This design was run with a modified .lib file in place of the original IHP SG13G2 PDK's. Gate delays, capacitances and power were changed (see the excerpt below), so these are not the results of the original IHP SG13G2. The PDK's .lef, .gds and wire RC files are unchanged.

$ cat src/rtl/read_sequencer.sv
// Row-read sequencer for a small SRAM array: precharge, word-line, sense, hold.
// Optional build macro READ_PARITY_EN adds rd_par, the XOR of the latched word.
module read_sequencer #(
    parameter int COLS    = 16,
    parameter int ROWS    = 16,
    parameter int PRE_CYC = 2,
    parameter int WL_CYC  = 3
) (
    input  logic                     clk,
    input  logic                     rst,
    input  logic                     rd_req,
    input  logic [$clog2(ROWS)-1:0]  rd_addr,
    output logic                     rd_ready,
    output logic                     precharge_en,
    output logic [ROWS-1:0]          wl_sel,
    output logic                     sae,
    input  logic [COLS-1:0]          preout,
    output logic [COLS-1:0]          rd_data,
    output logic                     rd_valid,
`ifdef READ_PARITY_EN
    output logic                     rd_par,
`endif
    input  logic                     rd_taken
);

    localparam int AW = $clog2(ROWS);

    // Counter holds "cycles remaining minus one", so a load of N-1 gives N cycles.
    localparam logic [3:0] PRE_LOAD = 4'(PRE_CYC - 1);
    localparam logic [3:0] WL_LOAD  = 4'(WL_CYC - 1);

    typedef enum logic [2:0] {
        S_IDLE,
        S_PRECHARGE,
        S_WORDLINE,
        S_SENSE,
        S_HOLD
    } state_t;

    state_t          state_q, state_d;
    logic [3:0]      cnt_q, cnt_d;
    logic [AW-1:0]   addr_q, addr_d;
    logic [COLS-1:0] data_q, data_d;
    logic            wl_active;

    always_ff @(posedge clk) begin
        if (rst) begin
            state_q <= S_IDLE;
            cnt_q   <= '0;
            addr_q  <= '0;
            data_q  <= '0;
        end else begin
            state_q <= state_d;
            cnt_q   <= cnt_d;
            addr_q  <= addr_d;
            data_q  <= data_d;
        end
    end

    always_comb begin
        state_d = state_q;
        cnt_d   = cnt_q;
        addr_d  = addr_q;
        data_d  = data_q;
        case (state_q)
            S_IDLE: begin
                if (rd_req) begin
                    addr_d  = rd_addr;
                    cnt_d   = PRE_LOAD;
                    state_d = S_PRECHARGE;
                end
            end
            S_PRECHARGE: begin
                if (cnt_q == 4'd0) begin
                    cnt_d   = WL_LOAD;
                    state_d = S_WORDLINE;
                end else begin
                    cnt_d = cnt_q - 4'd1;
                end
            end
            S_WORDLINE: begin
                if (cnt_q == 4'd0) begin
                    state_d = S_SENSE;
                end else begin
                    cnt_d = cnt_q - 4'd1;
                end
            end
            S_SENSE: begin
                data_d  = preout;
                state_d = S_HOLD;
            end
            S_HOLD: begin
                if (rd_taken) begin
                    state_d = S_IDLE;
                end
            end
            default: state_d = S_IDLE;
        endcase
    end

    assign rd_ready     = (state_q == S_IDLE);
    assign precharge_en = (state_q == S_PRECHARGE);
    assign sae          = (state_q == S_SENSE);
    assign rd_valid     = (state_q == S_HOLD);
    assign rd_data      = data_q;
    assign wl_active    = (state_q == S_WORDLINE) || (state_q == S_SENSE);

    // Per-row decode: an address beyond ROWS-1 matches no row and leaves wl_sel at zero.
    generate
        for (genvar gi = 0; gi < ROWS; gi++) begin : g_wl
            assign wl_sel[gi] = wl_active && (addr_q == AW'(gi));
        end
    endgenerate

`ifdef READ_PARITY_EN
    logic par_q, par_d;

    always_comb begin
        par_d = par_q;
        if (state_q == S_SENSE) begin
            par_d = ^preout;
        end
    end

    always_ff @(posedge clk) begin
        if (rst) begin
            par_q <= 1'b0;
        end else begin
            par_q <= par_d;
        end
    end

    assign rd_par = par_q;
`endif

endmodule

$ cat config.mk
export PLATFORM = ihp-sg13g2
export DESIGN_NAME = read_sequencer
export DESIGN_NICKNAME = d
export VERILOG_FILES = /design/src/rtl/read_sequencer.sv
export SDC_FILE = /design/constraint.sdc
export NUM_CORES = 1
export LEC_CHECK = 0
export BUFFER_PORTS_ARGS = -buffer_cell sg13g2_buf_2
export CORE_MARGIN = 20
export CORE_UTILIZATION = 51
export CTS_BUF_LIST = sg13g2_buf_8 sg13g2_buf_16
export CTS_CLUSTER_SIZE = 6
export DETAILED_ROUTE_END_ITERATION = 10
export LIB_FILES = /design/modified/sg13g2_stdcell_typ_1p20V_25C.lib
export PLACE_DENSITY = 0.89
export SETUP_SLACK_MARGIN = 0.4
export SLEW_MARGIN = 25
export SYNTH_ARGS = -nofsm -noshare
export SYNTH_HDL_FRONTEND = slang
export SYNTH_SLANG_ARGS = --single-unit
$ cat constraint.sdc
create_clock -name clk -period 1.8 [get_ports clk]
set_input_delay 0.36 -clock clk [delete_from_list [all_inputs] [get_ports clk]]
set_output_delay 0.36 -clock clk [all_outputs]
set_load 0.005 [all_outputs]
$ cat ihp-sg13g2_excerpts/config.mk
# From ihp-sg13g2/config.mk (excerpt)
# The design's config.mk overrides what is set with ?=.
export DONT_USE_CELLS += \
sg13g2_lgcp_1 \
sg13g2_sighold \
sg13g2_slgcp_1 \
sg13g2_dfrbp_2
export IO_PLACER_V ?= Metal2
export IO_PLACER_H ?= Metal3
export MIN_ROUTING_LAYER    ?= Metal2
export MAX_ROUTING_LAYER    ?= Metal5
$ cat ihp-sg13g2_excerpts/tech.lef
# From ihp-sg13g2/lef/sg13g2_tech.lef (excerpt)
LAYER Metal2
  TYPE ROUTING ;
  DIRECTION VERTICAL ;
  PITCH 0.48 ;
  WIDTH 0.20 ;
END Metal2
LAYER Metal3
  TYPE ROUTING ;
  DIRECTION HORIZONTAL ;
  PITCH 0.42 ;
  WIDTH 0.20 ;
END Metal3
LAYER Metal4
  TYPE ROUTING ;
  DIRECTION VERTICAL ;
  PITCH 0.48 ;
  WIDTH 0.20 ;
END Metal4
LAYER Metal5
  TYPE ROUTING ;
  DIRECTION HORIZONTAL ;
  PITCH 0.42 ;
  WIDTH 0.20 ;
END Metal5
# From ihp-sg13g2/lef/sg13g2_stdcell.lef (excerpt)
SITE CoreSite
  CLASS CORE ;
  SIZE 0.48 BY 3.78 ;
END CoreSite
$ cat ihp-sg13g2_excerpts/setRC.tcl
# From ihp-sg13g2/setRC.tcl (excerpt)
# Resistance in kohm and capacitance in pF, per um of wire. Final timing uses extracted values instead.
set_layer_rc -layer Metal2 -resistance 2.53519E-03 -capacitance 1.69121E-04
set_layer_rc -layer Metal3 -resistance 1.54329E-03 -capacitance 1.82832E-04
set_layer_rc -layer Metal4 -resistance 6.31424E-04 -capacitance 1.66454E-04
set_layer_rc -layer Metal5 -resistance 6.84051E-04 -capacitance 8.57431E-05
set_wire_rc -signal -resistance 2.07259E-03 -capacitance 1.73072E-04
set_wire_rc -clock -resistance 2.48603E-03 -capacitance 1.44812E-04
$ cat ihp-sg13g2_excerpts/modified/cells.lib
/* Modified .lib (not the original IHP SG13G2 values) */
/* Excerpt of the modified library that the flow read. It holds, for a selection of cell families,
   the type with the most instances after synthesis of the first run. It also covers part of the
   worst setup path after layout of the first run. Some of that path's arcs have their delay table,
   with only the index points near the path's slews and loads. The other tables are samples, cut to
   their first index points. Other cells, attributes and tables are omitted. */
/* /design/modified/sg13g2_stdcell_typ_1p20V_25C.lib (modified) */
library (sg13g2_stdcell_typ_1p20V_25C) {
  delay_model : table_lookup;
  capacitive_load_unit (1,pf);
  leakage_power_unit : "1pW";
  time_unit : "1ns";
  voltage_unit : "1V";
  input_threshold_pct_fall : 50;
  input_threshold_pct_rise : 50;
  nom_voltage : 1.2;
  output_threshold_pct_fall : 50;
  output_threshold_pct_rise : 50;
  slew_lower_threshold_pct_fall : 20;
  slew_lower_threshold_pct_rise : 20;
  slew_upper_threshold_pct_fall : 80;
  slew_upper_threshold_pct_rise : 80;
  power_lut_template (POWER_7x7ds1) {
    variable_1 : input_transition_time;
    variable_2 : total_output_net_capacitance;
  }
  lu_table_template (TIMING_DELAY_7x7ds1) {
    variable_1 : input_net_transition;
    variable_2 : total_output_net_capacitance;
  }
  power_lut_template (passive_POWER_7x1ds1) {
    variable_1 : input_transition_time;
  }
  cell (sg13g2_a21oi_1) {
    area : 9.072;
    cell_leakage_power : 207.203;
    pin (Y) {
      direction : "output";
      function : "!((A1*A2)+B1)";
      timing () {
        related_pin : "A1";
        timing_sense : negative_unate;
        timing_type : combinational;
        cell_rise (TIMING_DELAY_7x7ds1) {
          index_1 ("0.0186, 0.0966");
          index_2 ("0.001, 0.0234");
          values ( \
            "0.0591069, 0.225166", \
            "0.0915362, 0.266064" \
          );
        }
      }
      internal_power () {
        related_pin : "B1";
        rise_power (POWER_7x7ds1) {
          index_1 ("0.0186, 0.0966, 0.174");
          index_2 ("0.001, 0.0234, 0.039");
          values ( \
            "0.00383632, 0.00460174, 0.00453113", \
            "0.00373463, 0.00417602, 0.00425818", \
            "0.00399807, 0.00404506, 0.00414685" \
          );
        }
      }
    }
    pin (A1) {
      direction : "input";
      capacitance : 0.0022303;
    }
    pin (A2) {
      direction : "input";
      capacitance : 0.00225662;
    }
    pin (B1) {
      direction : "input";
      capacitance : 0.00212993;
    }
  }
  cell (sg13g2_and2_1) {
    area : 9.072;
    cell_leakage_power : 290.357;
    pin (X) {
      direction : "output";
      function : "(A*B)";
      timing () {
        related_pin : "A";
        timing_sense : positive_unate;
        timing_type : combinational;
        cell_rise (TIMING_DELAY_7x7ds1) {
          index_1 ("0.0186, 0.0966");
          index_2 ("0.001, 0.0234");
          values ( \
            "0.078894, 0.160748", \
            "0.1172, 0.200212" \
          );
        }
      }
    }
    pin (A) {
      direction : "input";
      capacitance : 0.0022883;
    }
    pin (B) {
      direction : "input";
      capacitance : 0.00228251;
    }
  }
  cell (sg13g2_buf_2) {
    area : 9.072;
    pin (X) {
      direction : "output";
      function : "A";
      timing () {
        related_pin : "A";
        timing_sense : positive_unate;
        timing_type : combinational;
        cell_fall (TIMING_DELAY_7x7ds1) {
          index_1 ("0.0186, 0.0966, 0.174");
          index_2 ("0.001, 0.0468, 0.078");
          values ( \
            "0.0610477, 0.122568, 0.157706", \
            "0.0973287, 0.160149, 0.195372", \
            "0.121182, 0.185907, 0.221283" \
          );
        }
      }
    }
    pin (A) {
      direction : "input";
      capacitance : 0.00199064;
    }
  }
  cell (sg13g2_buf_8) {
    area : 23.5872;
    cell_leakage_power : 1911.82;
    pin (X) {
      direction : "output";
      function : "A";
    }
    pin (A) {
      direction : "input";
      capacitance : 0.00650999;
    }
  }
  cell (sg13g2_dfrbpq_1) {
    area : 48.9888;
    cell_leakage_power : 750.459;
    pin (Q) {
      direction : "output";
      function : "IQ";
      timing () {
        related_pin : "CLK";
        timing_sense : non_unate;
        timing_type : rising_edge;
        cell_rise (TIMING_DELAY_7x7ds1) {
          index_1 ("0.0186, 0.0966, 0.174");
          index_2 ("0.001, 0.0234, 0.039");
          values ( \
            "0.189138, 0.268083, 0.320495", \
            "0.234598, 0.314239, 0.366792", \
            "0.265658, 0.345152, 0.397692" \
          );
        }
      }
    }
    pin (CLK) {
      direction : "input";
      capacitance : 0.00224344;
      internal_power () {
        rise_power (passive_POWER_7x1ds1) {
          index_1 ("0.0186, 0.0966");
          values ( \
            "0.0138085, 0.0133256" \
          );
        }
      }
    }
    pin (D) {
      direction : "input";
      capacitance : 0.00114989;
    }
    pin (RESET_B) {
      direction : "input";
      capacitance : 0.00412019;
    }
    ff (IQ,IQN) {
      clear : "RESET_B'";
      clocked_on : "CLK";
      next_state : "D";
    }
  }
  cell (sg13g2_inv_1) {
    area : 5.4432;
    cell_leakage_power : 94.5048;
    pin (Y) {
      direction : "output";
      function : "!(A)";
      timing () {
        related_pin : "A";
        timing_sense : negative_unate;
        timing_type : combinational;
        cell_rise (TIMING_DELAY_7x7ds1) {
          index_1 ("0.0186, 0.0966, 0.174");
          index_2 ("0.001, 0.0234");
          values ( \
            "0.0205647, 0.0848969", \
            "0.0398334, 0.127379", \
            "0.0494593, 0.16103" \
          );
        }
      }
    }
    pin (A) {
      direction : "input";
      capacitance : 0.0031542;
    }
  }
  cell (sg13g2_mux2_2) {
    area : 19.9584;
    cell_leakage_power : 494.867;
    pin (X) {
      direction : "output";
      function : "(!S*A0)+(S*A1)";
      timing () {
        related_pin : "A0";
        timing_sense : positive_unate;
        timing_type : combinational;
        cell_rise (TIMING_DELAY_7x7ds1) {
          index_1 ("0.0186, 0.0966, 0.174");
          index_2 ("0.001, 0.0468, 0.078");
          values ( \
            "0.105313, 0.196282, 0.24801", \
            "0.149396, 0.240888, 0.29253", \
            "0.181421, 0.274834, 0.32646" \
          );
        }
      }
    }
    pin (A0) {
      direction : "input";
      capacitance : 0.00205134;
    }
    pin (A1) {
      direction : "input";
      capacitance : 0.0021277;
    }
    pin (S) {
      direction : "input";
      capacitance : 0.00373121;
    }
  }
  cell (sg13g2_nand2_1) {
    area : 7.2576;
    cell_leakage_power : 225.863;
    pin (Y) {
      direction : "output";
      function : "!(A*B)";
      internal_power () {
        related_pin : "B";
        rise_power (POWER_7x7ds1) {
          index_1 ("0.0186, 0.0966");
          index_2 ("0.001, 0.0234");
          values ( \
            "0.00262787, 0.00282663", \
            "0.00242235, 0.00264324" \
          );
        }
      }
    }
    pin (A) {
      direction : "input";
      capacitance : 0.00239532;
    }
    pin (B) {
      direction : "input";
      capacitance : 0.00247184;
    }
  }
  cell (sg13g2_nand3_1) {
    area : 9.072;
    pin (Y) {
      direction : "output";
      function : "!(A*B*C)";
      timing () {
        related_pin : "A";
        timing_sense : negative_unate;
        timing_type : combinational;
        cell_fall (TIMING_DELAY_7x7ds1) {
          index_1 ("0.0186, 0.0966");
          index_2 ("0.001, 0.0234, 0.039");
          values ( \
            "0.0729231, 0.299203, 0.453688", \
            "0.115238, 0.360354, 0.515719" \
          );
        }
      }
    }
    pin (A) {
      direction : "input";
      capacitance : 0.00239021;
    }
    pin (B) {
      direction : "input";
      capacitance : 0.00249788;
    }
    pin (C) {
      direction : "input";
      capacitance : 0.00247271;
    }
  }
  cell (sg13g2_nor2_1) {
    area : 7.2576;
    cell_leakage_power : 184.09;
    pin (Y) {
      direction : "output";
      function : "!(A+B)";
      timing () {
        related_pin : "B";
        timing_sense : negative_unate;
        timing_type : combinational;
        cell_rise (TIMING_DELAY_7x7ds1) {
          index_1 ("0.0186, 0.0966");
          index_2 ("0.001, 0.0234");
          values ( \
            "0.0652164, 0.308907", \
            "0.107306, 0.373866" \
          );
        }
      }
    }
    pin (A) {
      direction : "input";
      capacitance : 0.00243254;
    }
    pin (B) {
      direction : "input";
      capacitance : 0.00233525;
    }
  }
  cell (sg13g2_o21ai_1) {
    area : 9.072;
    cell_leakage_power : 193.759;
    pin (Y) {
      direction : "output";
      function : "!((A1+A2)*B1)";
      timing () {
        related_pin : "A1";
        timing_sense : negative_unate;
        timing_type : combinational;
        cell_rise (TIMING_DELAY_7x7ds1) {
          index_1 ("0.0186, 0.0966, 0.174");
          index_2 ("0.001, 0.0234, 0.039");
          values ( \
            "0.102936, 0.344386, 0.509715", \
            "0.146836, 0.394289, 0.560055", \
            "0.175381, 0.436998, 0.60337" \
          );
        }
      }
    }
    pin (A1) {
      direction : "input";
      capacitance : 0.00269724;
    }
    pin (A2) {
      direction : "input";
      capacitance : 0.00267248;
    }
    pin (B1) {
      direction : "input";
      capacitance : 0.0025677;
    }
  }
  cell (sg13g2_or2_2) {
    area : 10.8864;
    cell_leakage_power : 479.139;
    pin (X) {
      direction : "output";
      function : "(A+B)";
      timing () {
        related_pin : "A";
        timing_sense : positive_unate;
        timing_type : combinational;
        cell_rise (TIMING_DELAY_7x7ds1) {
          index_1 ("0.0186, 0.0966, 0.174");
          index_2 ("0.001, 0.0468");
          values ( \
            "0.0985346, 0.204517", \
            "0.160021, 0.26714", \
            "0.202023, 0.312314" \
          );
        }
      }
    }
    pin (A) {
      direction : "input";
      capacitance : 0.00275082;
    }
    pin (B) {
      direction : "input";
      capacitance : 0.00255767;
    }
  }
  cell (sg13g2_tiehi) {
    area : 7.2576;
    cell_leakage_power : 86.5185;
    pin (L_HI) {
      direction : "output";
      function : "1";
    }
  }
}
# results with the modified .lib
# After elaboration in Yosys (flattened, before gate mapping)

Index checks and enable logic that the tools add are counted.

Bits in registers: 27
Input bits: 24
Output and inout port bits: 36

Add/sub/neg operators: 1
Eq/ne operators: 24
Mux-type cells: 9
Reduce and logical (&&, ||, !) cells: 24

Operators by type and width:

| operator              | number |
|---|---|
| $eq A4 B4 Y1 const B  | 8 |
| $eq A4 B3 Y1 const B  | 4 |
| $logic_and A1 B1 Y1   | 16 |
| $pmux W3 S5           | 1 |
| $mux W3               | 4 |
| $mux W4               | 3 |
| $pmux W4 S3           | 1 |
| $eq A4 B2 Y1 const B  | 2 |
| $logic_not A4 Y1      | 2 |
| $eq A3 B2 Y1 const B  | 2 |
| $ne A2 B2 Y1 const B  | 3 |
| $eq A4 B1 Y1 const B  | 1 |
| $ne A2 B1 Y1 const B  | 2 |
| $reduce_and A4 Y1     | 1 |
| $sub A4 B1 Y4 const B | 1 |
| $eq A3 B1 Y1 const B  | 1 |
| $eq A3 B3 Y1 const B  | 1 |
| $logic_not A3 Y1      | 1 |
| $reduce_and A3 Y1     | 1 |
| $reduce_bool A3 Y1    | 1 |
| $reduce_and A2 Y1     | 1 |
| $logic_or A1 B1 Y1    | 1 |

# Depth between registers and ports, before layout

Gate-level depths: netlist of the first run.

Depth in word-level cells: 3
Mapped depth: 7
Depth with buffers taken out: 5

# Least setup slack after synthesis of the first run

No wires, ideal clock.

Path kind: reg2out
From: register state_q[1]
To: output wl_sel[10]
Arrival: 946 ps
Required time: 1440 ps
Path slack: 494 ps
Stages on the path, launching flop included: 5
Path buffers: 1
Cell sequence: dfrbpq_1 buf_8 nor2b_2 nand3b_1 nor2_1

Word-level cells in the longest chain between the ends: 3
Elaborated cells between the ends (all ways): 4

Ends and longest elaborated chain:

| item                   | line | RTL |
|---|---|---|
| start, declared        | 40   | `state_t state_q, state_d;` |
| start signal, assigned | 53   | `state_q <= state_d;` |
| $eq A3 B2 Y1           | 106  | `assign wl_active = (state_q == S_WORDLINE) \|\| (state_q == S_SENSE);` |
| $logic_or A1 B1 Y1 *   | 106  |  |
| $logic_and A1 B1 Y1 *  | 111  | `assign wl_sel[gi] = wl_active && (addr_q == AW'(gi));` |
| end, declared          | 15   | `output logic [ROWS-1:0] wl_sel,` |

Mark *: on every way between the ends. The rest lies on a longest branch, timed or not.

# Worst setup path after layout of the first run

From: register state_q[1]
To: output wl_sel[3]

The elaborated chain is that of the path after synthesis.

# The excerpt's cells in the synthesized netlist of the first run

Cells by type:

| cell type                     | number | total area (µm²) |
|---|---|---|
| nand2_1                       | 39     | 283.0 |
| dfrbpq_1                      | 27     | 1322.7 |
| a21oi_1                       | 24     | 217.7 |
| nor2_1                        | 16     | 116.1 |
| o21ai_1                       | 7      | 63.5 |
| buf_8                         | 6      | 141.5 |
| nand3_1                       | 5      | 45.4 |
| inv_1                         | 3      | 16.3 |
| mux2_2                        | 2      | 39.9 |
| or2_2                         | 2      | 21.8 |
| and2_1                        | 1      | 9.1 |
| tiehi                         | 1      | 7.3 |
| types not in the excerpt (16) | 42     | 469.9 |
| all cells                     | 175    | 2754.3 |

# Cell delays on the worst setup path of the routed design of the first run

With extracted wires. A load is pins plus wire; the timer also models wire resistance, so a delay can differ from the table's value at that load.

Path kind: reg2out
Launch clock arrival: 0.1352 ns

Arcs:

| cell type | timing arc | edges        | input wire delay (ns) | input slew (ns) | fanout | load (pF) | arc delay (ns) |
|---|---|---|---|---|---|---|---|
| dfrbpq_1  | CLK -> Q   | rise -> rise | 0.0000                | 0.0275          | 2      | 0.0057    | 0.2109 |
| nor2b_2   | B_N -> Y   | rise -> rise | 0.0000                | 0.0411          | 3      | 0.0097    | 0.2122 |
| buf_2     | A -> X     | rise -> rise | 0.0001                | 0.1089          | 2      | 0.0132    | 0.1163 |
| nand3_1   | A -> Y     | rise -> fall | 0.0002                | 0.0405          | 1      | 0.0053    | 0.1293 |
| buf_2     | A -> X     | fall -> fall | 0.0000                | 0.1461          | 4      | 0.0211    | 0.1405 |
| nor2_1    | B -> Y     | fall -> rise | 0.0002                | 0.0473          | 1      | 0.0039    | 0.1138 |
| buf_2     | A -> X     | rise -> rise | 0.0000                | 0.1023          | 1      | 0.0092    | 0.1081 |

Arrival: 1.1671 ns
Required time: 1.4400 ns
Path slack: 0.2729 ns

# results with the modified .lib
==> flow_summary.toml, run 1 <==
[worst_setup_path]
cp.required_ns = 1.44
end_kind = "output pin"
reg2regPathDepth = 7
crit_arrival_ns = 1.17
crit_fanout = 4
startpoint_type = "flop"
crit_type = "flop to output pin"

[timing]
fin_worst_skew_ns = 0.00180
hold_viol_final = 0
fin_setup_tns_ns = 0
finalSetupViolations = 0
max-slew-margin-rel_pct = 88.3
grt_setup_unrepaired = "true"
layout_setup_ws_ns = 0.273
worst_pin_slew_ns = 0.294
fin_crit_ns = 1.53
timing.hold.ws_ns = 0.380
maxSlewViolCount = 0
max_freq_mhz = 655
period_share_pct = 84.8
drv_fanout = 0

[power_and_ir_drop]
switching_power_w = 0.000340
ir_drop_mv = 9.81
power_frac_seq_pct = 59.1
pwr_density_cell_nw_per_um2 = 531
p_comb_share_pct = 23.1
clkPwrFrac_pct = 17.9
p_int_w = 0.00163
switching_share_pct = 17.2
p_leak_nw = 186

[routing]
vias_per_cell = 5.12
initialDrtViolationCount = 67
ant_nets = 0
drt_pass1_iterations = 4
avgRoutedWirePerCell_um = 21.7
route.detailed.drc = 0
totalWireLength_um = 6130
num_vias = 1448

[synth]
yosysUniqueCellTypes = 28
ys_ff_latch = 27
synth-main-ff-cell = "dfrbpq_1"
synth.area.mux_share_pct = 1.45
synth_compound_area_share_pct = 12.2
synthCells = 175
synth-seq-area-share_pct = 48.0
syn_avg_cell_area_um2 = 15.7
synth_xor_area_share_pct = 0
ys.warnings.count = 1
synth_area_leader_cell = "dfrbpq_1"
synth_common_cells = "39 x nand2_1, 27 x dfrbpq_1, 24 x a21oi_1"
yosysMostFrequentCell = "nand2_1"
syn_area_um2 = 2750
synthTopCellsByArea = "dfrbpq_1 48%, nand2_1 10%, a21oi_1 7.9%, buf_8 5.1%, nor2_1 4.2%"
synth_comb_area_leader = "simple AND/OR/NAND/NOR gates"
yosys.area_share.simple_pct = 29.1
yosysTopAreaCellShare_pct = 48.0

[die]
tap_cells = 0
rows = 18
io-pin-count = 60
core_area_um2 = 4960
die_w_um = 113
die_h_um = 113
die_area_um2 = 12900
start_util_pct = 55.5

[global_route]
grt_max_degree = 9
overflow = 0
antenna_found_initial = 0
grt_pass1_wl_um = 9090
grt_pass1_vias = 1447
grtUsageTotal_pct = 6.54

[clocking]
cts_max_path_buffers = 2
clkSlewWorstSetupHoldPaths_ns = 0.03
cts-hold-fix-buffers = 0
clock-sinks = 27
cts_tree = "built"
numCtsBuffers = 5
clock_latency_ns = 0.14
cts_root_buf = "buf_8"
cts_max_level = 2

[place]
io_buffer_count = 59
place.gp.congestion = 0.541
pre_cts_ws_ns = 0.356
place_inst = 260
hpwl_um = 4700

[min_path]
min_path_type = "flop to flop"
min_delay_path_depth = 2

[finish]
nNetsFinal = 308
drive_above_1_share_pct = 37.8
instances_no_fill = 283
post-route-util_pct = 74.7
areaGrowthSynthToFinish_pct = 34.7
insertedDiodeCount = 0

[run]
drv_cap = 0

[run_status]
status = "finished clean"
==> layer usage <==
| layer | up-vias | share of wire (%) | routed length [um] | track usage [%] |
|---|---|---|---|---|
| Metal1 | 794 | - | - | - |
| Metal5 | - | 0 | 0 | 0 |
| Metal3 | 11 | 43 | 2620 | 10.1 |
| Metal2 | 643 | 56 | 3440 | 16.9 |
| Metal4 | 0 | 1.2 | 73 | 0 |
==> power by group through the flow <==
stage / registers (W) / logic (W) / clock network [W]
2_1_floorplan: 0.00115 / 0.000366 / 0
3_3_place_gp: 0.00117 / 0.000384 / 0
3_5_place_dp: 0.00117 / 0.000387 / 0
4_1_cts: 0.00116 / 0.000411 / 0.000357
5_1_grt: 0.00117 / 0.000500 / 0.000381
6_report: 0.00116 / 0.000455 / 0.000352
==> timing repair <==
item / CTS / global route
gates cloned: 0 / 0
endpoints found under the setup margin: 19 / 43
pin swaps: 8 / 7
setup buffers: 9 / 8
gates resized for setup: 13 / 17
==> cells by family after synthesis <==
logic type | Yosys count
multiplexers | 2
other | 1
buffers and inverters | 16
AND/OR/NAND/NOR | 94
flip-flops | 27
AO/OA/AOI/OAI | 35
==> metrics by stage <==
step	instance area (um^2)	power (W)
after detailed placement	3340	0.00156
after global routing	3710	0.00205
final	3710	0.00197
after floorplan	2940	0.00152
after global placement	3340	0.00155
after CTS	3590	0.00193
==> registers in the layout (all words and copies together), names as in the netlist <==
signal	count
state_q	3
cnt_q	4
rd_data	16
addr_q	4
==> area by class of cell <==
class / count / area [um^2]
flip-flops and latches: 27 / 1330
repair buffers: 88 / 760
fillers: 232 / 1250
multi-input cells: 131 / 1280
clock inverters: 1 / 5.44
clock buffers: 5 / 118
tie cells: 27 / 196
inverters: 4 / 23.6
==> placed cells by master, fill, tap and decap left out, types with 4 or more instances in the layout <==
master / synthesis / routed
inv_1: 3 / 4
buf_1: 5 / 21
nand2_2: 1 / 4
o21ai_1: 7 / 7
buf_8: 6 / 5
tiehi: 1 / 27
nor4_1: 7 / 4
nand2_1: 39 / 36
nor2_2: 0 / 13
nor2b_1: 5 / 4
dfrbpq_1: 27 / 24
nand3_1: 5 / 5
nor4_2: 1 / 4
buf_2: 0 / 67
a21oi_1: 24 / 24
nand2b_1: 10 / 9
==> critical path, stage by stage, from the launching register on <==
cell and delay (ns):
dfrbpq_1 0.21, nor2b_2 0.21, buf_2 0.12, nand3_1 0.13
buf_2 0.14, nor2_1 0.11, buf_2 0.11
==> path summary, 6_finish.rpt <==
kind	from	end	slack, ns
worst max-delay path	state_q[1]	wl_sel[3]	0.27
worst min-delay path	rd_data[0]	rd_data[0]	0.38
worst max register to register	state_q[1]	rd_data[5]	0.52
worst min register to register	rd_data[0]	rd_data[0]	0.38
No activity file was read; power rests on OpenSTA's default activity.
==> inputs of run 2 (changes only) <==
ABC_AREA = 1   (was not set)
CORE_UTILIZATION = 46   (was 51)
PLACE_DENSITY = 0.84   (was 0.89)
clock period = 1.3 ns   (was 1.8 ns; I/O delays follow)
# results with the modified .lib
==> run 2 against run 1 <==
  * The run now ends with setup timing unresolved
  * Die area increased by 7.3%
  * Clock power increased by 50%
  * Combinational power increased to 3.6 times the previous value
  * Synthesized cell count increased by 5.7%
  * Worst hold slack got worse by 0.11 ns
  * Routed wire length increased by 39%
  * Sequential power increased by 52%
  * Critical path type is now flop to flop
==> flow_summary.toml, run 2 <==
[synth]
ys_ff_latch = 27
ys.warnings.count = 1
yosysTopAreaCellShare_pct = 47.8
syn_area_um2 = 2770
yosysMostFrequentCell = "dfrbpq_1"
yosysUniqueCellTypes = 21
syn_avg_cell_area_um2 = 15.0
synth-main-ff-cell = "dfrbpq_1"
synth-seq-area-share_pct = 47.8
synth_common_cells = "27 x dfrbpq_1, 26 x a21oi_1, 24 x nand2_2"
synthTopCellsByArea = "dfrbpq_1 48%, nand2_2 9.4%, a21oi_1 8.5%, nor3_1 5.9%, a21oi_2 5.2%"
synthCells = 185
synth_area_leader_cell = "dfrbpq_1"

[finish]
insertedDiodeCount = 0
largest_register_ffs = 16
post-route-util_pct = 81.8
areaGrowthSynthToFinish_pct = 64.0
nNetsFinal = 353
final_cell_mix = "76 x buf_2, 41 x nand2_2, 31 x buf_1"
final_common_cell = "buf_2"
drive_above_1_share_pct = 58.8

[power_and_ir_drop]
pwr_density_cell_nw_per_um2 = 863
p_leak_nw = 209
ir_drop_mv = 13.1
p_total_w = 0.00392

[die]
core_area_um2 = 5550
start_util_pct = 49.9
rows = 19
io-pin-count = 60
tap_cells = 0
die_area_um2 = 13800
die_h_um = 118
die_w_um = 118

[global_route]
grt_pass1_vias = 1686
overflow = 0
grt_pass1_wl_um = 11000
antenna_found_initial = 0
grt_max_degree = 9
grtUsageTotal_pct = 7.12

[worst_setup_path]
crit_arrival_ns = 1.40
crit_fanout = 4
end_kind = "flop"
rrSetupSlack_ns = -0.12
startpoint_type = "flop"
cp.required_ns = 1.28
reg2regPathDepth = 11
crit_type = "flop to flop"

[clocking]
cts_max_path_buffers = 2
numCtsBuffers = 5
cts_tree = "built"
clock-sinks = 27
clkSlewWorstSetupHoldPaths_ns = 0.03
clock_latency_ns = 0.14
cts_root_buf = "buf_8"
cts_max_level = 2

[timing]
max_freq_mhz = 703
layout_setup_ws_ns = -0.123
max-slew-margin-rel_pct = 88.8
grt_setup_unrepaired = "true"
worst_pin_slew_ns = 0.281
fin_crit_ns = 1.42
fin_worst_skew_ns = 0.00257
drv_fanout = 0
finalSetupViolations = 24
period_share_pct = 109
maxSlewViolCount = 0
hold_viol_final = 0

[routing]
vias_per_cell = 5.45
ant_nets = 0
initialDrtViolationCount = 153
drt_pass1_iterations = 4
route.detailed.drc = 0
avgRoutedWirePerCell_um = 25.9
num_vias = 1798
totalWireLength_um = 8550

[run]
drv_cap = 0

[place]
place.gp.congestion = 0.571
hpwl_um = 4820
io_buffer_count = 59

[min_path]
min_delay_path_depth = 2
min_path_type = "primary input to flop"

[run_status]
status = "complete, but fails checks"
violations = "setup timing"
==> run 2: cell types whose count changed in the layout (fill, tap and decap cells not counted), sizes merged, moves of 8 or more <==
| cell | change |
|---|---|
| buf | +30 |
| inv | +24 |
| nand2b | -10 |
| a21oi | +11 |
| nor4 | -8 |
| nor3 | +16 |
==> run 2: stage by stage <==
stage                     setup WS (ns)  cell area (um^2)  setup TNS [ns]  std cells  hold slack (ns)
after CTS                        0.0216              4290               0        320            0.268
after global placement           0.0228              3640               0        286            0.338
after global routing             -0.181              4540           -2.96        330            0.270
final                            -0.123              4540          -0.785        330            0.270
after detailed placement       -0.00832              3640         -0.0146        286            0.348
after floorplan                   0.135              3020               0        211            0.351
==> run 2: cell type report <==
cell class / count / area (um^2)
multi-input cells: 124 / 1490
flip-flops and latches: 27 / 1330
repair buffers: 118 / 1230
fillers: 206 / 1010
tie cells: 27 / 196
inverters: 26 / 161
clock buffers: 5 / 118
clock inverters: 3 / 16.3
==> run 2: timing repair <==
item,in CTS,in global routing
pin swaps,30,25
setup endpoints to repair,47,47
resized for setup,54,31
setup buffers,26,10
hold buffers,0,0
==> run 2: worst max-delay path, cell delays in order (launching register included) <==
cell and delay [ns]:
dfrbpq_2 0.25, nand2_2 0.13, buf_1 0.09, buf_1 0.06, buf_2 0.07, nor2_2 0.07, buf_2 0.12, nand2_2 0.13
buf_1 0.12, a21oi_2 0.10, inv_1 0.06, a21oi_2 0.07
==> run 2: routing by layer <==
| layer | vias to the layer above | GRT usage [%] | wire length (um) |
|---|---|---|---|
| Metal4 | 0 | 0.856 | 850 |
| Metal5 | - | 0 | 0 |
| Metal3 | 87 | 10.5 | 3210 |
| Metal2 | 824 | 18.3 | 4490 |
| Metal1 | 887 | - | - |
==> run 2: worst paths after layout <==
path	from	to
min reg2reg	addr_q[3]	addr_q[3]
min	rst	rd_data[6]
max reg2reg	state_q[1]	cnt_q[1]
max	state_q[1]	cnt_q[1]
==> run 2: cell families after synthesis <==
kind of cell,synth area share (%)
compound gates,15.4
other cells,0.262
xor+xnor,1.05
flops,47.8
buf+inv,8.45
simple gates,27.1
==> run 2: power by group <==
part | switching [W] | internal (W)
registers | 0.0000843 | 0.00168
clock network | 0.000200 | 0.000328
logic | 0.000769 | 0.000857
total | 0.00105 | 0.00286
==> inputs of run 3 (changes only) <==
CORE_UTILIZATION = 55   (was 46)
PLACE_DENSITY = 0.94   (was 0.84)
clock period = 1.8 ns   (was 1.3 ns; I/O delays follow)
# results with the modified .lib
==> run 3 against run 2 <==
  * The flow now finishes without violations
  * Register-to-register slack better by 0.36 ns
  * Final cell count is 7.0% lower
  * Highest routed layer unchanged
  * Largest power group unchanged
  * Clock power is 33% lower
==> flow_summary.toml, run 3 (same netlist as run 2, synthesis figures left out) <==
[run_status]
status = "finished clean"

[worst_setup_path]
startpoint_type = "flop"
end_kind = "flop"
rrSetupSlack_ns = 0.23
crit_path_frequent_cell = "buf_1"
critical-path-max-stage-delay_ns = 0.24
crit_fanout = 3
crit_type = "flop to flop"
slowest_stage = "dfrbpq_2"
crit_arrival_ns = 1.55
crit_chain = "inv_4 > nand2_2 > buf_1 > buf_1 > buf_1 > buf_1 > buf_1 > buf_1 > nor2_2 > buf_2 > a21oi_2 > buf_1 > nand2_2 > a21oi_2"
cp.required_ns = 1.79

[min_path]
min_path_type = "flop to flop"

[place]
io_buffer_count = 59
hpwl_um = 4800
place_inst = 275
place.gp.congestion = 0.572
pre_cts_ws_ns = 0.254

[routing]
route.detailed.drc = 0
vias_per_cell = 5.43
totalWireLength_um = 7000
wl_metal2_um = 3860
ant_nets = 0
avgRoutedWirePerCell_um = 22.8
num_vias = 1668
metal4WireLength_um = 272
route.metal3.wl_um = 2870
initialDrtViolationCount = 176
drt_pass1_iterations = 4

[clocking]
clkSlewWorstSetupHoldPaths_ns = 0.03
clock-sinks = 27
clock_latency_ns = 0.14
cts_max_path_buffers = 2
cts-hold-fix-buffers = 0
cts_max_level = 2
numCtsBuffers = 5
cts_root_buf = "buf_8"
cts_tree = "built"

[power_and_ir_drop]
p_int_w = 0.00187
p_comb_share_pct = 35.5
switching_power_w = 0.000642
ir_drop_mv = 8.16
clkPwrFrac_pct = 14.1
p_leak_nw = 160
switching_share_pct = 25.6
p_total_w = 0.00251
power_frac_seq_pct = 50.4
pwr_density_cell_nw_per_um2 = 630

[die]
die_area_um2 = 12300
start_util_pct = 57.7
rows = 18
io-pin-count = 60
die_h_um = 111
die_w_um = 111
core_area_um2 = 4800
tap_cells = 0

[timing]
drv_fanout = 0
grt_setup_unrepaired = "true"
worst_pin_slew_ns = 0.218
max_freq_mhz = 638
period_share_pct = 87.0
max-slew-margin-rel_pct = 91.3
fin_crit_ns = 1.57
layout_setup_ws_ns = 0.234
hold_viol_final = 0
finalSetupViolations = 0
fin_worst_skew_ns = 0.00148
fin_setup_tns_ns = 0
maxSlewViolCount = 0

[finish]
insertedDiodeCount = 0
final_cell_mix = "68 x buf_2, 29 x buf_1, 27 x nand2_2, 27 x tiehi, 25 x dfrbpq_1"
drive_above_1_share_pct = 46.9
fillers = 179
areaGrowthSynthToFinish_pct = 43.9
instances_no_fill = 307
final-seq-area_um2 = 1330
final_common_cell = "buf_2"
nNetsFinal = 332
largest_register_ffs = 16
multi_input_area_um2 = 1350

[global_route]
grt_pass1_vias = 1489
overflow = 0
grt_max_degree = 9
grt_pass1_wl_um = 9630
antenna_found_initial = 0
grtUsageTotal_pct = 7.19

[run]
drv_cap = 0
## run 3: power by group through the flow
stage | combinational, W | clock [W] | sequential (W)
floorplan | 0.000456 | 0 | 0.00126
global placement | 0.000610 | 0 | 0.00127
detailed placement | 0.000629 | 0 | 0.00127
CTS | 0.000694 | 0.000356 | 0.00126
global route | 0.000966 | 0.000377 | 0.00127
finish | 0.000890 | 0.000354 | 0.00127
## run 3: final timing paths
path	startpoint	to	cells past startpoint
setup / recovery	state_q[2]	cnt_q[1]	14
hold / removal	addr_q[2]	addr_q[2]	2
setup reg to reg	state_q[2]	cnt_q[1]	14
hold reg to reg	addr_q[2]	addr_q[2]	2
## run 3: what timing repair did
item / 4_1_cts / 5_1_grt
gates resized for setup: 12 / 19
pin swaps: 2 / 14
endpoints found under the setup margin: 25 / 35
hold endpoints to repair: 0 / 0
setup buffers: 13 / 13
## run 3: metal layers
metal / track usage [%] / up-vias / share of wire, %
Metal1: - / 838 / -
Metal2: 18.9 / 768 / 55
Metal3: 10.9 / 62 / 41
Metal4: 0.0395 / 0 / 3.9
Metal5: 0 / - / 0
## run 3: layout make-up
class	count	area share (%)
Inverter	26	4.10
Timing Repair Buffer	97	20.8
Clock buffer	5	2.96
Multi-Input combinational cell	124	33.8
Tie cell	27	4.92
Sequential cell	27	33.3
Clock inverter	1	0.137
## run 3: per-stage QoR
| stage | hold slack (ns) | cell area [um^2] | utilization [%] |
|---|---|---|---|
| final | 0.367 | 3980 | 83.0 |
| after global routing | 0.385 | 3980 | 83.0 |
| after CTS | 0.356 | 3800 | 79.2 |
| after detailed placement | 0.345 | 3510 | 73.0 |
| after global placement | 0.333 | 3510 | 73.0 |
| after floorplan | 0.351 | 2960 | - |
## run 3: worst max-delay path: cells and delay by family (launching register included)
family | cells | cell delay, ns
flip-flops | 1 | 0.24
AND/OR/NAND/NOR | 3 | 0.30
AO/OA/AOI/OAI | 2 | 0.19
buffers and inverters | 9 | 0.68
